File: src/rtl/my_pkg.sv
// Shared types for the I2C master slice: bus data types,
// master FSM states and quarter-bit phase encoding.
package my_pkg;

    typedef logic [7:0] byte_t;
    typedef logic [6:0] address_t;

    typedef logic [1:0] i2c_phase_t;

    typedef enum logic [3:0] {
        IDLE,
        START,
        ADDR,
        ADDR_ACK,
        WRITE,
        WRITE_ACK,
        READ,
        READ_NACK,
        STOP
    } i2c_mstate_t;

    localparam i2c_phase_t PH_SAMPLE = 2'd2;
    localparam i2c_phase_t PH_LAST   = 2'd3;
    localparam logic [2:0] BIT_MSB   = 3'd7;

    // States that walk the bit counter through a byte.
    function automatic logic is_byte_state(input i2c_mstate_t s);
        return (s == ADDR) || (s == WRITE) || (s == READ);
    endfunction

    // Slots in which the target owns SDA and its level is captured.
    function automatic logic is_ack_state(input i2c_mstate_t s);
        return (s == ADDR_ACK) || (s == WRITE_ACK);
    endfunction

endpackage

File: src/rtl/i2c_phase_gen.sv
// Quarter-bit timing for the I2C master: divides clk into four
// phases per SCL bit and flags the phase ends and the sample point.
module i2c_phase_gen
    import my_pkg::*;
#(
    parameter int CLK_DIV = 4
) (
    input  logic       clk,
    input  logic       reset_n,
    input  logic       en,
    output i2c_phase_t ph,
    output logic       phase_tick,
    output logic       sample_en
);

    localparam int DW = (CLK_DIV > 1) ? $clog2(CLK_DIV) : 1;
    localparam logic [DW-1:0] DIV_LAST = DW'(CLK_DIV - 1);

    logic [DW-1:0] div;

    assign phase_tick = en && (div == DIV_LAST);
    assign sample_en  = phase_tick && (ph == PH_SAMPLE);

    // Counters park at zero while idle so every transaction
    // starts on a clean slot boundary.
    always_ff @(posedge clk or negedge reset_n) begin
        if (!reset_n) begin
            div <= '0;
            ph  <= '0;
        end else if (!en) begin
            div <= '0;
            ph  <= '0;
        end else if (phase_tick) begin
            div <= '0;
            ph  <= ph + 2'd1;
        end else begin
            div <= div + 1'b1;
        end
    end

endmodule

File: src/rtl/i2c_master.sv
// Single-byte I2C initiator: START, address, one data byte
// (write or read), ACK handling and STOP on an open-drain bus.
module i2c_master
    import my_pkg::*;
#(
    parameter int CLK_DIV = 4
) (
    input  logic     clk,
    input  logic     reset_n,
    input  logic     start_req,
    input  logic     rw,
    input  address_t addr,
    input  byte_t    wdata,
    output byte_t    rdata,
    output logic     busy,
    output logic     done,
    output logic     ack_err,
    output logic     scl_out,
    output logic     sda_out,
    input  logic     sda_in
);

    i2c_mstate_t state;
    i2c_mstate_t state_nxt;

    i2c_phase_t  ph;
    logic        phase_tick;
    logic        sample_en;
    logic        slot_end;
    logic        accept;
    logic        last_bit;
    logic        entering;

    logic [2:0]  bit_cnt;
    byte_t       cmd_q;
    byte_t       wdata_q;
    byte_t       shreg;

    assign busy     = (state != IDLE);
    assign accept   = start_req && !busy;
    assign slot_end = phase_tick && (ph == PH_LAST);
    assign last_bit = (bit_cnt == 3'd0);
    assign entering = (state_nxt != state);

    i2c_phase_gen #(
        .CLK_DIV    (CLK_DIV)
    ) u_phase (
        .clk        (clk),
        .reset_n    (reset_n),
        .en         (busy),
        .ph         (ph),
        .phase_tick (phase_tick),
        .sample_en  (sample_en)
    );

    always_ff @(posedge clk or negedge reset_n) begin
        if (!reset_n) begin
            state <= IDLE;
        end else begin
            state <= state_nxt;
        end
    end

    // SCL is high in ph2/ph3 of every slot except the START
    // slot, where it stays released throughout.
    always_comb begin
        state_nxt = state;
        scl_out   = 1'b1;
        sda_out   = 1'b1;
        unique case (state)
            IDLE: begin
                if (accept) state_nxt = START;
            end
            START: begin
                sda_out = ~ph[1];
                if (slot_end) state_nxt = ADDR;
            end
            ADDR: begin
                scl_out = ph[1];
                sda_out = cmd_q[bit_cnt];
                if (slot_end && last_bit) state_nxt = ADDR_ACK;
            end
            ADDR_ACK: begin
                scl_out = ph[1];
                if (slot_end) begin
                    if (ack_err)       state_nxt = STOP;
                    else if (cmd_q[0]) state_nxt = READ;
                    else               state_nxt = WRITE;
                end
            end
            WRITE: begin
                scl_out = ph[1];
                sda_out = wdata_q[bit_cnt];
                if (slot_end && last_bit) state_nxt = WRITE_ACK;
            end
            WRITE_ACK: begin
                scl_out = ph[1];
                if (slot_end) state_nxt = STOP;
            end
            READ: begin
                scl_out = ph[1];
                if (slot_end && last_bit) state_nxt = READ_NACK;
            end
            READ_NACK: begin
                scl_out = ph[1];
                if (slot_end) state_nxt = STOP;
            end
            STOP: begin
                scl_out = ph[1];
                sda_out = (ph == PH_LAST);
                if (slot_end) state_nxt = IDLE;
            end
            default: begin
                state_nxt = IDLE;
            end
        endcase
    end

    always_ff @(posedge clk or negedge reset_n) begin
        if (!reset_n) begin
            cmd_q   <= '0;
            wdata_q <= '0;
        end else if (accept) begin
            cmd_q   <= {addr, rw};
            wdata_q <= wdata;
        end
    end

    always_ff @(posedge clk or negedge reset_n) begin
        if (!reset_n) begin
            bit_cnt <= '0;
        end else if (slot_end) begin
            if (entering && is_byte_state(state_nxt)) begin
                bit_cnt <= BIT_MSB;
            end else if (is_byte_state(state)) begin
                bit_cnt <= bit_cnt - 3'd1;
            end
        end
    end

    always_ff @(posedge clk or negedge reset_n) begin
        if (!reset_n) begin
            shreg <= '0;
        end else if (sample_en && (state == READ)) begin
            shreg <= {shreg[6:0], sda_in};
        end
    end

    // ack_err is sampled in ph2 so ADDR_ACK can branch on it
    // at the end of the same slot.
    always_ff @(posedge clk or negedge reset_n) begin
        if (!reset_n) begin
            ack_err <= 1'b0;
        end else if (accept) begin
            ack_err <= 1'b0;
        end else if (sample_en && is_ack_state(state) && sda_in) begin
            ack_err <= 1'b1;
        end
    end

    always_ff @(posedge clk or negedge reset_n) begin
        if (!reset_n) begin
            done  <= 1'b0;
            rdata <= '0;
        end else begin
            done <= 1'b0;
            if ((state == STOP) && slot_end) begin
                done <= 1'b1;
                if (cmd_q[0]) rdata <= shreg;
            end
        end
    end

endmodule
File: config.mk
export PLATFORM = ihp-sg13g2
export DESIGN_NAME = i2c_master
export DESIGN_NICKNAME = d
export VERILOG_FILES = /design/src/rtl/my_pkg.sv /design/src/rtl/i2c_phase_gen.sv /design/src/rtl/i2c_master.sv
export SDC_FILE = /design/constraint.sdc
export NUM_CORES = 1
export LEC_CHECK = 0
export ABC_AREA = 1
export BUFFER_PORTS_ARGS = -buffer_cell sg13g2_buf_2
export CAP_MARGIN = 0
export CORE_ASPECT_RATIO = 1.2
export CORE_MARGIN = 17
export CORE_UTILIZATION = 45
export CTS_CLUSTER_DIAMETER = 150
export DETAILED_ROUTE_END_ITERATION = 7
export PLACE_DENSITY = 0.68
export SYNTH_ARGS = -nofsm -noshare
export SYNTH_HDL_FRONTEND = slang
export SYNTH_SLANG_ARGS = --single-unit
File: constraint.sdc
create_clock -name clk -period 2.1 [get_ports clk]
set_clock_uncertainty 0.15 [all_clocks]
set_input_delay 0.315 -clock clk [delete_from_list [all_inputs] [get_ports clk]]
set_output_delay 0.315 -clock clk [all_outputs]
set_load 0.005 [all_outputs]
==> reports/metrics.csv, run 1 <==
metric,value,unit
status,finished clean,
syn_area_per_cell,16.5,um^2
setup repair bufs after CTS,0,
die area,16300,um^2
critical path launch point type,register,
# nets final,309,
fin crit share,80.8,%
Final Hold Fails,0,
setup_tns,0,ns
Mapped Cells,238,
clk sinks,45,
Power Density,341,nW/um^2
TritonCTS clock tree,done,
final setup fails,0,
pin count of the biggest net entering global routing,9,
via count,1614,
final wirelength,6.06,mm
Overall Power,0.00150,W
worst-case clock buffer depth,2,
Port Buffers,32,
Inserted Clock Buffers,9,
DRC Markers,0,
R2R Path End,wdata_q[0],
R2R cell count,6,
Syn-to-layout area delta,12.0,%
Seq cells post-synth,45,
Final min period,1.70,ns
Die Ht,136,um
"commonest non-fill, non-tap cell in the layout",dfrbpq_1,
Least-Margin Pin Slew,0.269,ns
Slew headroom,89.3,%
TritonRoute pass-1 iters,4,
Placeable Area,8350,um^2
post-cts sizing count,0,
vias in the first global route,1698,
DR WL/cell,20.9,um
Netlist cell types,24,
ANT nets after route,0,
grt ovf,0,
LEAKAGE,265,nW
post-synthesis sequential area ratio,56.1,%
row count,26,
dpl hpwl,4.75,mm
# diodes,0,
"Reg clk slew, reported paths",0.05,ns
Hold Crit Class,input port to register,
die extent in x,119,um
via density per instance,5.57,
CP Class,register to output pin,
"reg-to-reg slack, setup",0.60,ns
# Taps,0,
initial antenna violation count,0,
GRT Util Overall,5.62,%
Clock Latency Late Sink,0.23,ns
Hold EP,ack_err,
hold buffers post-CTS,0,
share of cells above drive strength 1,18.3,%
CP max FO,8,
worst r2r src,state[1],
max-fanout violation count,0,
WP data required,1.63,ns
# IOs,33,
Placer Congestion,0.487,
CTS H-tree depth,3,
"commonest non-fill, non-tap cells in the layout","45 x dfrbpq_1, 34 x nand2_1, 33 x inv_1",
Hold Crit Depth,2,
"IR drop worst, VDD",2340,uV
syn_nets,258,
Max Cap Viol,0,
Hold Startpoint,start_req,
Syn. warnings,1,
Worst Path Arrival,1.23,ns
root buffer cell,buf_4,
RSZ-0062 raised after global routing,false,
Post-Syn Area,3930,um^2
Max Slew Vio Count,0,
DR iter-0 viols,107,
Finished Core Util,52.7,%
global-route wire length before repair,10.0,mm
Initial Utilization,47.1,%
Max Freq,589,MHz
crit path capture type,output pin,
-- routing by layer --
metal	vias up	global-route usage [%]	wire, um
Metal1	918	-	-
Metal3	11	8.96	2790
Metal2	685	14.2	3190
Metal5	-	0	0
Metal4	0	0	85
-- sequential cells by signal (all words and copies together), names as in the netlist --
name	flops
cmd_q	8
u_phase.ph	2
u_phase.div	2
bit_cnt	3
done	1
ack_err	1
wdata_q	8
shreg	8
state	4
rdata	8
-- cells by family after synthesis --
group / Yosys count / share of synthesized area, %
muxes: 12 / 5.54
DFF: 45 / 56.1
buffers and inverters: 36 / 5.91
xor gates and xnor gates: 1 / 0.369
and+or+nand+nor: 104 / 22.7
AOI/OAI and AO/OA: 40 / 9.41
-- final cells by class --
class / instances / area (um^2)
inverters: 30 / 163
clock buffers: 9 / 131
multi-input cells: 157 / 1500
flip-flops and latches: 45 / 2200
clock inverters: 3 / 16.3
fillers: 487 / 3950
repair buffers: 46 / 392
-- power by group --
group          total (W)  switching, W  internal [W]
sequential       0.00113             0       0.00113
combinational  0.0000249     0.0000138     0.0000111
clock           0.000347      0.000185      0.000162
total            0.00150      0.000199       0.00130
-- through the flow --
stage                     hold WS (ns)  area [um^2]  cells  worst slack (ns)
final                           0.0893         4400    290             0.403
after global routing            0.0620         4400    290             0.268
after CTS                       0.0775         4400    290             0.420
after detailed placement         0.125         4250    278             0.597
after global placement           0.125         4250    278             0.660
after floorplan                  0.108         3930    238             0.899
-- synth_stat cells --
cell / count / area (um^2)
buf_2: 2 / 18.1
nand2_2: 6 / 65.3
inv_1: 30 / 163
nand2_1: 34 / 247
nor4_2: 1 / 21.8
nor2b_1: 6 / 54.4
nand2b_1: 6 / 54.4
buf_4: 3 / 43.5
o21ai_1: 28 / 254
a22oi_1: 2 / 21.7
mux2_1: 12 / 218
a21o_1: 1 / 12.7
nor4_1: 1 / 10.9
nor2_2: 3 / 32.7
a21oi_1: 9 / 81.6
nand3_1: 19 / 172
nor3_2: 1 / 16.3
nor3_1: 3 / 27.2
nor2_1: 20 / 145
nand4_1: 3 / 32.7
buf_1: 1 / 7.26
nor2b_2: 1 / 12.7
dfrbpq_1: 45 / 2200
xnor2_1: 1 / 14.5
-- how the worst max path moves through the flow --
stage	startpoint	end	slack [ns]
finish	state[1]	sda_out	0.40
floorplan	state[1]	sda_out	0.90
global placement	state[1]	cmd_q[7]	0.66
detailed placement	state[1]	wdata_q[0]	0.60
global route	state[0]	sda_out	0.27
CTS	state[1]	sda_out	0.42
-- worst max-delay path: stages (launching register included) --
cell and delay, ns:
dfrbpq_1 0.27, nand3_1 0.22, nor2_1 0.18, nor4_1 0.09
nor2b_1 0.07, nand3_1 0.08, buf_2 0.09
No activity file was read; power rests on OpenSTA's default activity.
==> run 2: changes to the inputs <==
- ABC_AREA: 1 -> 0
- PLACE_DENSITY: 0.68 -> 0.7
- clock period: 2.1 -> 1.45 ns (I/O delays scaled with it)
==> reports/metrics.csv, run 2 <==
metric,value,unit,change
root buffer cell,buf_4,,
failing checks,setup timing,,
Worst Path Arrival,1.11,ns,-0.12 ns
crit path capture type,output pin,,
TritonCTS clock tree,done,,
simple-gate share of the synthesized area,12.9,%,-9.9 points
Top Usage Layer GRT,Metal2,,
Final min period,1.48,ns,
Max Cap Viol,0,,unchanged
"Reg clk slew, reported paths",0.04,ns,about the same
grt ovf,0,,unchanged
status,"complete, but fails checks",,
Metal4 Track Usage GR,0.151,%,+0.15 points
"IR drop worst, VDD",4160,uV,+78%
worst setup slack after layout,-0.0293,ns,-0.432 ns
Placed Cells,219,,-21%
final wirelength,5.89,mm,-2.9%
Net Switching,0.000280,W,+41%
die area,16100,um^2,-1.2%
Post-Syn Area,3870,um^2,-1.6%
# nets final,250,,-19%
most frequent cell after synthesis,dfrbpq_1,,
post-synthesis sequential area ratio,57.0,%,+0.92 points
switching share of power,12.8,%,-0.48 points
LEAKAGE,265,nW,+0.15%
Clock Latency Late Sink,0.23,ns,about the same
setup repair bufs after CTS,0,,unchanged
RSZ-0062 raised after global routing,true,,
Seq cells post-synth,45,,unchanged
Syn. warnings,1,,unchanged
Slew headroom,89.7,%,+0.48 points
Seq pwr share,75.8,%,+0.6 points
"commonest non-fill, non-tap cell in the layout",dfrbpq_1,,
largest cells by area after synthesis,"dfrbpq_1 57%, mux2_1 17%, mux4_1 2.0%, buf_8 1.8%, nor2_1 1.7%",,
post-synth top area cell,dfrbpq_1,,
DRC Markers,0,,unchanged
Max Freq,676,MHz,
Least-Margin Pin Slew,0.257,ns,-0.0121 ns
Hold WS,0.0238,ns,-0.0654 ns
ANT nets after route,0,,unchanged
initial antenna violation count,0,,unchanged
# Taps,0,,unchanged
Syn-to-layout area delta,12.7,%,
Metal2 GRT Util,14.3,%,+0.16 points
final std cells w/o fill,231,,-20%
Power Density,502,nW/um^2,+47%
TritonRoute pass-1 iters,4,,unchanged
DR WL/cell,25.5,um,+22%
Max Slew Vio Count,0,,unchanged
Die Ht,136,um,-0.61%
XOR/XNOR share of the synthesized area,1.50,%,+1.1 points
dpl hpwl,4.56,mm,-4.0%
global-route wire length before repair,9.54,mm,-4.6%
Initial Utilization,46.9,%,-0.23 points
Netlist cell types,31,,+29%
critical path launch point type,register,,
WP data required,1.08,ns,-0.55 ns
via count,1424,,-12%
post-place setup slack,0.124,ns,-0.473 ns
main combinational cell family by area after synthesis,multiplexers,,
max-fanout violation count,0,,unchanged
CP max FO,8,,unchanged
# IOs,33,,unchanged
pin count of the biggest net entering global routing,9,,unchanged
P_int,0.00191,W,+47%
final setup fails,1,,+1
"commonest non-fill, non-tap cells in the layout","40 x dfrbpq_1, 37 x buf_2, 36 x mux2_1",,
GRT Util Overall,5.55,%,-0.077 points
syn_area_per_cell,22.0,um^2,+33%
commonest cells in the netlist,"45 x dfrbpq_1, 36 x mux2_1, 9 x inv_1, 9 x nor2_1, 8 x nand2_1",,
Compound-Gate Fraction of Synth Area,5.48,%,-3.9 points
Inserted Clock Buffers,9,,unchanged
die extent in x,119,um,-0.58%
Hold Crit Class,input port to register,,
DR iter-0 viols,81,,-24%
share of cells above drive strength 1,26.4,%,+8.1 points
mux cell area share after synthesis,18.9,%,+13 points
CP Class,register to output pin,,
Metal3 Track Usage GR,8.49,%,-0.48 points
syn_nets,196,,-24%
via density per instance,6.16,,+11%
top_reg_cell synth,dfrbpq_1,,
Placeable Area,8260,um^2,-1.1%
CTS H-tree depth,3,,unchanged
Final Hold Fails,0,,unchanged
Port Buffers,32,,unchanged
# diodes,0,,unchanged
vias in the first global route,1549,,-8.8%
Mapped Cells,176,,-26%
fin crit share,102,%,
top-area cell type share of the netlist area,57.0,%,+0.92 points
combinational power share,1.7,%,about the same
Placer Congestion,0.507,,+4.2%
clk sinks,45,,unchanged
worst-case clock buffer depth,2,,unchanged
row count,26,,unchanged
Clk pwr share,22.5,%,-0.6 points
[run 2: changes by cell type in the layout (fill, tap and decap cells not counted), sizes merged, moves of 4 or more]
cell and change:
mux2 +24, nor2 -12, buf +4, inv -20, o21ai -21, nand2 -31, nand3 -16, and2 +4
nor2b -5, nand2b -4, nor4 +4
[run 2: layout make-up]
cell class	count	area (um^2)
clock buffer	9	131
clock inverter	3	16.3
fill	458	3900
inverter	10	61.7
multi-input combinational	114	1510
sequential	45	2210
timing repair buffer	50	430
[run 2: final timing paths]
check / startpoint / end / slack, ns / cells after the start
setup / recovery: bit_cnt[2] / sda_out / -0.03 / 5
hold / removal: rw / cmd_q[0] / 0.02 / 2
setup reg to reg: state[0] / bit_cnt[1] / 0.13 / 5
hold reg to reg: rdata[0] / rdata[0] / 0.17 / 1
max in group asynchronous: reset_n / ack_err / 0.78 / 2
min in group asynchronous: reset_n / bit_cnt[0] / 0.07 / 1
[run 2: metrics by stage]
stage / TNS [ns] / utilization (%) / instance area, um^2 / total power [W]
global route: -0.108 / 52.8 / 4360 / 0.00226
detailed placement: 0 / 50.7 / 4190 / 0.00172
global placement: 0 / 50.7 / 4190 / 0.00172
finish: -0.0293 / 52.8 / 4360 / 0.00219
CTS: -0.0524 / 52.6 / 4340 / 0.00221
floorplan: 0 / - / 3870 / 0.00168
[run 2: logic make-up (layout without fill, tap and decap cells)]
logic type	count (synthesis)	after routing
flip-flops	45	45
AND/OR/NAND/NOR	51	51
buffers and inverters	17	72
AO/OA/AOI/OAI	21	21
multiplexers	38	38
XOR/XNOR	4	4
[run 2: power by group through the flow]
stage	clock (W)	combinational (W)	sequential, W
3_3_place_gp	0	0.0000378	0.00168
6_report	0.000493	0.0000377	0.00166
5_1_grt	0.000559	0.0000418	0.00166
4_1_cts	0.000511	0.0000384	0.00166
3_5_place_dp	0	0.0000383	0.00168
2_1_floorplan	0	0.000000687	0.00168
[run 2: critical path: stages, from the launching register on]
cell	delay [ns]
dfrbpq_2	0.26
mux4_1	0.25
mux2_1	0.12
a22oi_1	0.08
o21ai_1	0.07
buf_2	0.09
[run 2: routing by layer]
layer	wire [um]	part of all wire, %
Metal2	3120	53
Metal3	2620	45
Metal4	142	2.4
Metal5	0	0
[run 2: what timing repair did]
| item | 4_1_cts | 5_1_grt |
|---|---|---|
| gates resized for setup | 3 | 6 |
| setup endpoints to repair | 1 | 3 |
| pin swaps | 0 | 2 |
| hold buffers | 0 | 0 |
==> run 3: changes to the inputs <==
- PLACE_DENSITY: 0.7 -> 0.68
- clock period: 1.45 -> 1.7 ns (I/O delays scaled with it)
==> reports/metrics.csv, run 3 (same netlist as run 2, synthesis figures left out) <==
metric,value,unit,change
Inserted Clock Buffers,9,,unchanged
CTS H-tree depth,3,,unchanged
vias in the first global route,1555,,+0.39%
Syn-to-layout area delta,12.0,%,
clk sinks,45,,unchanged
pin count of the biggest net entering global routing,9,,unchanged
max-fanout violation count,0,,unchanged
Die Ht,136,um,unchanged
Placeable Area,8260,um^2,unchanged
Final Hold Fails,0,,unchanged
ANT nets after route,0,,unchanged
Least-Margin Pin Slew,0.262,ns,+0.00519 ns
hold buffers post-CTS,0,,unchanged
grt ovf,0,,unchanged
WP data required,1.29,ns,+0.21 ns
dpl hpwl,4.42,mm,-3.0%
worst-case clock buffer depth,2,,unchanged
# nets final,250,,unchanged
placed cell area,4180,um^2,-0.13%
footprint of the multi-input gates,1500,um^2,-0.72%
Clock Latency Late Sink,0.23,ns,about the same
GRT Util Overall,5.46,%,-0.090 points
fin crit share,90.3,%,
DR WL/cell,24.4,um,-4.1%
R2R Path End,wdata_q[4],,
Metal4 routed WL,66,um,-54%
Max Freq,652,MHz,
post-cts sizing count,0,,-3
share of cells above drive strength 1,21.6,%,-4.8 points
"commonest non-fill, non-tap cell in the layout",dfrbpq_1,,
CP max FO,8,,unchanged
Power Density,431,nW/um^2,-14%
# IOs,33,,unchanged
CP peak stage delay,0.26,ns,about the same
CP Class,register to output pin,,
setup repair bufs after CTS,0,,unchanged
Register Area,2210,um^2,-0.33%
die extent in x,119,um,unchanged
final wirelength,5.65,mm,-4.1%
Max Cap Viol,0,,unchanged
root buffer cell,buf_4,,
Placed Cells,219,,unchanged
status,finished clean,,
DRC Markers,0,,unchanged
DR iter-0 viols,116,,+43%
CP Cell Sequence,"inv_1, nand2_1, nor3_1, a22oi_1, o21ai_1, buf_2",,
final setup fails,0,,-1
"Reg clk slew, reported paths",0.04,ns,about the same
Hold Crit Class,input port to async pin,,
CP max stage cell,dfrbpq_1,,
"commonest non-fill, non-tap cells in the layout","44 x dfrbpq_1, 36 x mux2_1, 33 x buf_2",,
Max Slew Vio Count,0,,unchanged
routed length on Metal3,2.51,mm,-4.4%
Final min period,1.53,ns,
via density per instance,6.01,,-2.5%
via count,1389,,-2.5%
setup_tns,0,ns,+0.0293 ns
Placer Congestion,0.504,,-0.69%
RSZ-0062 raised after global routing,false,,
TritonRoute pass-1 iters,4,,unchanged
LEAKAGE,267,nW,+0.76%
Initial Utilization,46.9,%,unchanged
worst r2r src,state[0],,
TritonCTS clock tree,done,,
CP Launch Point,state[2],,
initial antenna violation count,0,,unchanged
critical path launch point type,register,,
R2R cell count,4,,-1
Worst Path Arrival,1.13,ns,+0.02 ns
Worst setup endpoint,sda_out,,
fillers,459,,+0.22%
Finished Core Util,52.5,%,-0.33 points
cell area after layout,4330,um^2,-0.62%
"IR drop worst, VDD",3290,uV,-21%
"reg-to-reg slack, setup",0.33,ns,+0.20 ns
WL Metal2,3.07,mm,-1.6%
die area,16100,um^2,unchanged
# diodes,0,,unchanged
crit path capture type,output pin,,
Port Buffers,32,,unchanged
# Taps,0,,unchanged
Slew headroom,89.5,%,-0.21 points
global-route wire length before repair,9.53,mm,-0.16%
row count,26,,unchanged
final std cells w/o fill,231,,unchanged
[run 3: layout make-up]
cell class | instances | area share (%)
clock inverter | 3 | 0.377
clock buffer | 9 | 3.02
multi-input combinational | 114 | 34.5
timing repair buffer | 50 | 9.76
inverter | 10 | 1.38
sequential | 45 | 50.9
[run 3: how the worst min path moves through the flow]
stage / slack [ns] / from / depth (start not counted) / endpoint
6_report: 0.07 / reset_n / 1 / wdata_q[4]
5_1_grt: 0.04 / wdata[3] / 2 / wdata_q[3]
4_1_cts: 0.05 / reset_n / 1 / wdata_q[4]
3_5_place_dp: 0.16 / shreg[7] / 1 / rdata[7]
3_3_place_gp: 0.16 / rdata[2] / 1 / rdata[2]
2_1_floorplan: 0.15 / cmd_q[5] / 1 / cmd_q[5]
[run 3: through the flow]
| step | setup slack [ns] | total power [W] | hold slack [ns] |
|---|---|---|---|
| after floorplan | 0.458 | 0.00143 | 0.148 |
| after global placement | 0.355 | 0.00146 | 0.158 |
| after detailed placement | 0.347 | 0.00147 | 0.160 |
| after CTS | 0.0842 | 0.00188 | 0.0483 |
| after global routing | 0.0371 | 0.00193 | 0.0392 |
| final | 0.166 | 0.00187 | 0.0674 |
[run 3: worst max-delay path: cells and delay by family, from the launching register on]
family	cells	cell delay [ns]
flip-flops	1	0.26
buffers and inverters	2	0.24
AND/OR/NAND/NOR	2	0.24
AO/OA/AOI/OAI	2	0.16
[run 3: report_power, final]
part | switching (W) | internal, W | total, W
logic | 0.0000177 | 0.0000147 | 0.0000324
registers | 0 | 0.00141 | 0.00141
clock network | 0.000219 | 0.000199 | 0.000419
total | 0.000237 | 0.00163 | 0.00187
[run 3: routing by layer]
layer   part of all wire, %  global-route usage (%)
Metal2                   54                    13.7
Metal3                   44                    8.76
Metal4                  1.2                       0
Metal5                    0                       0
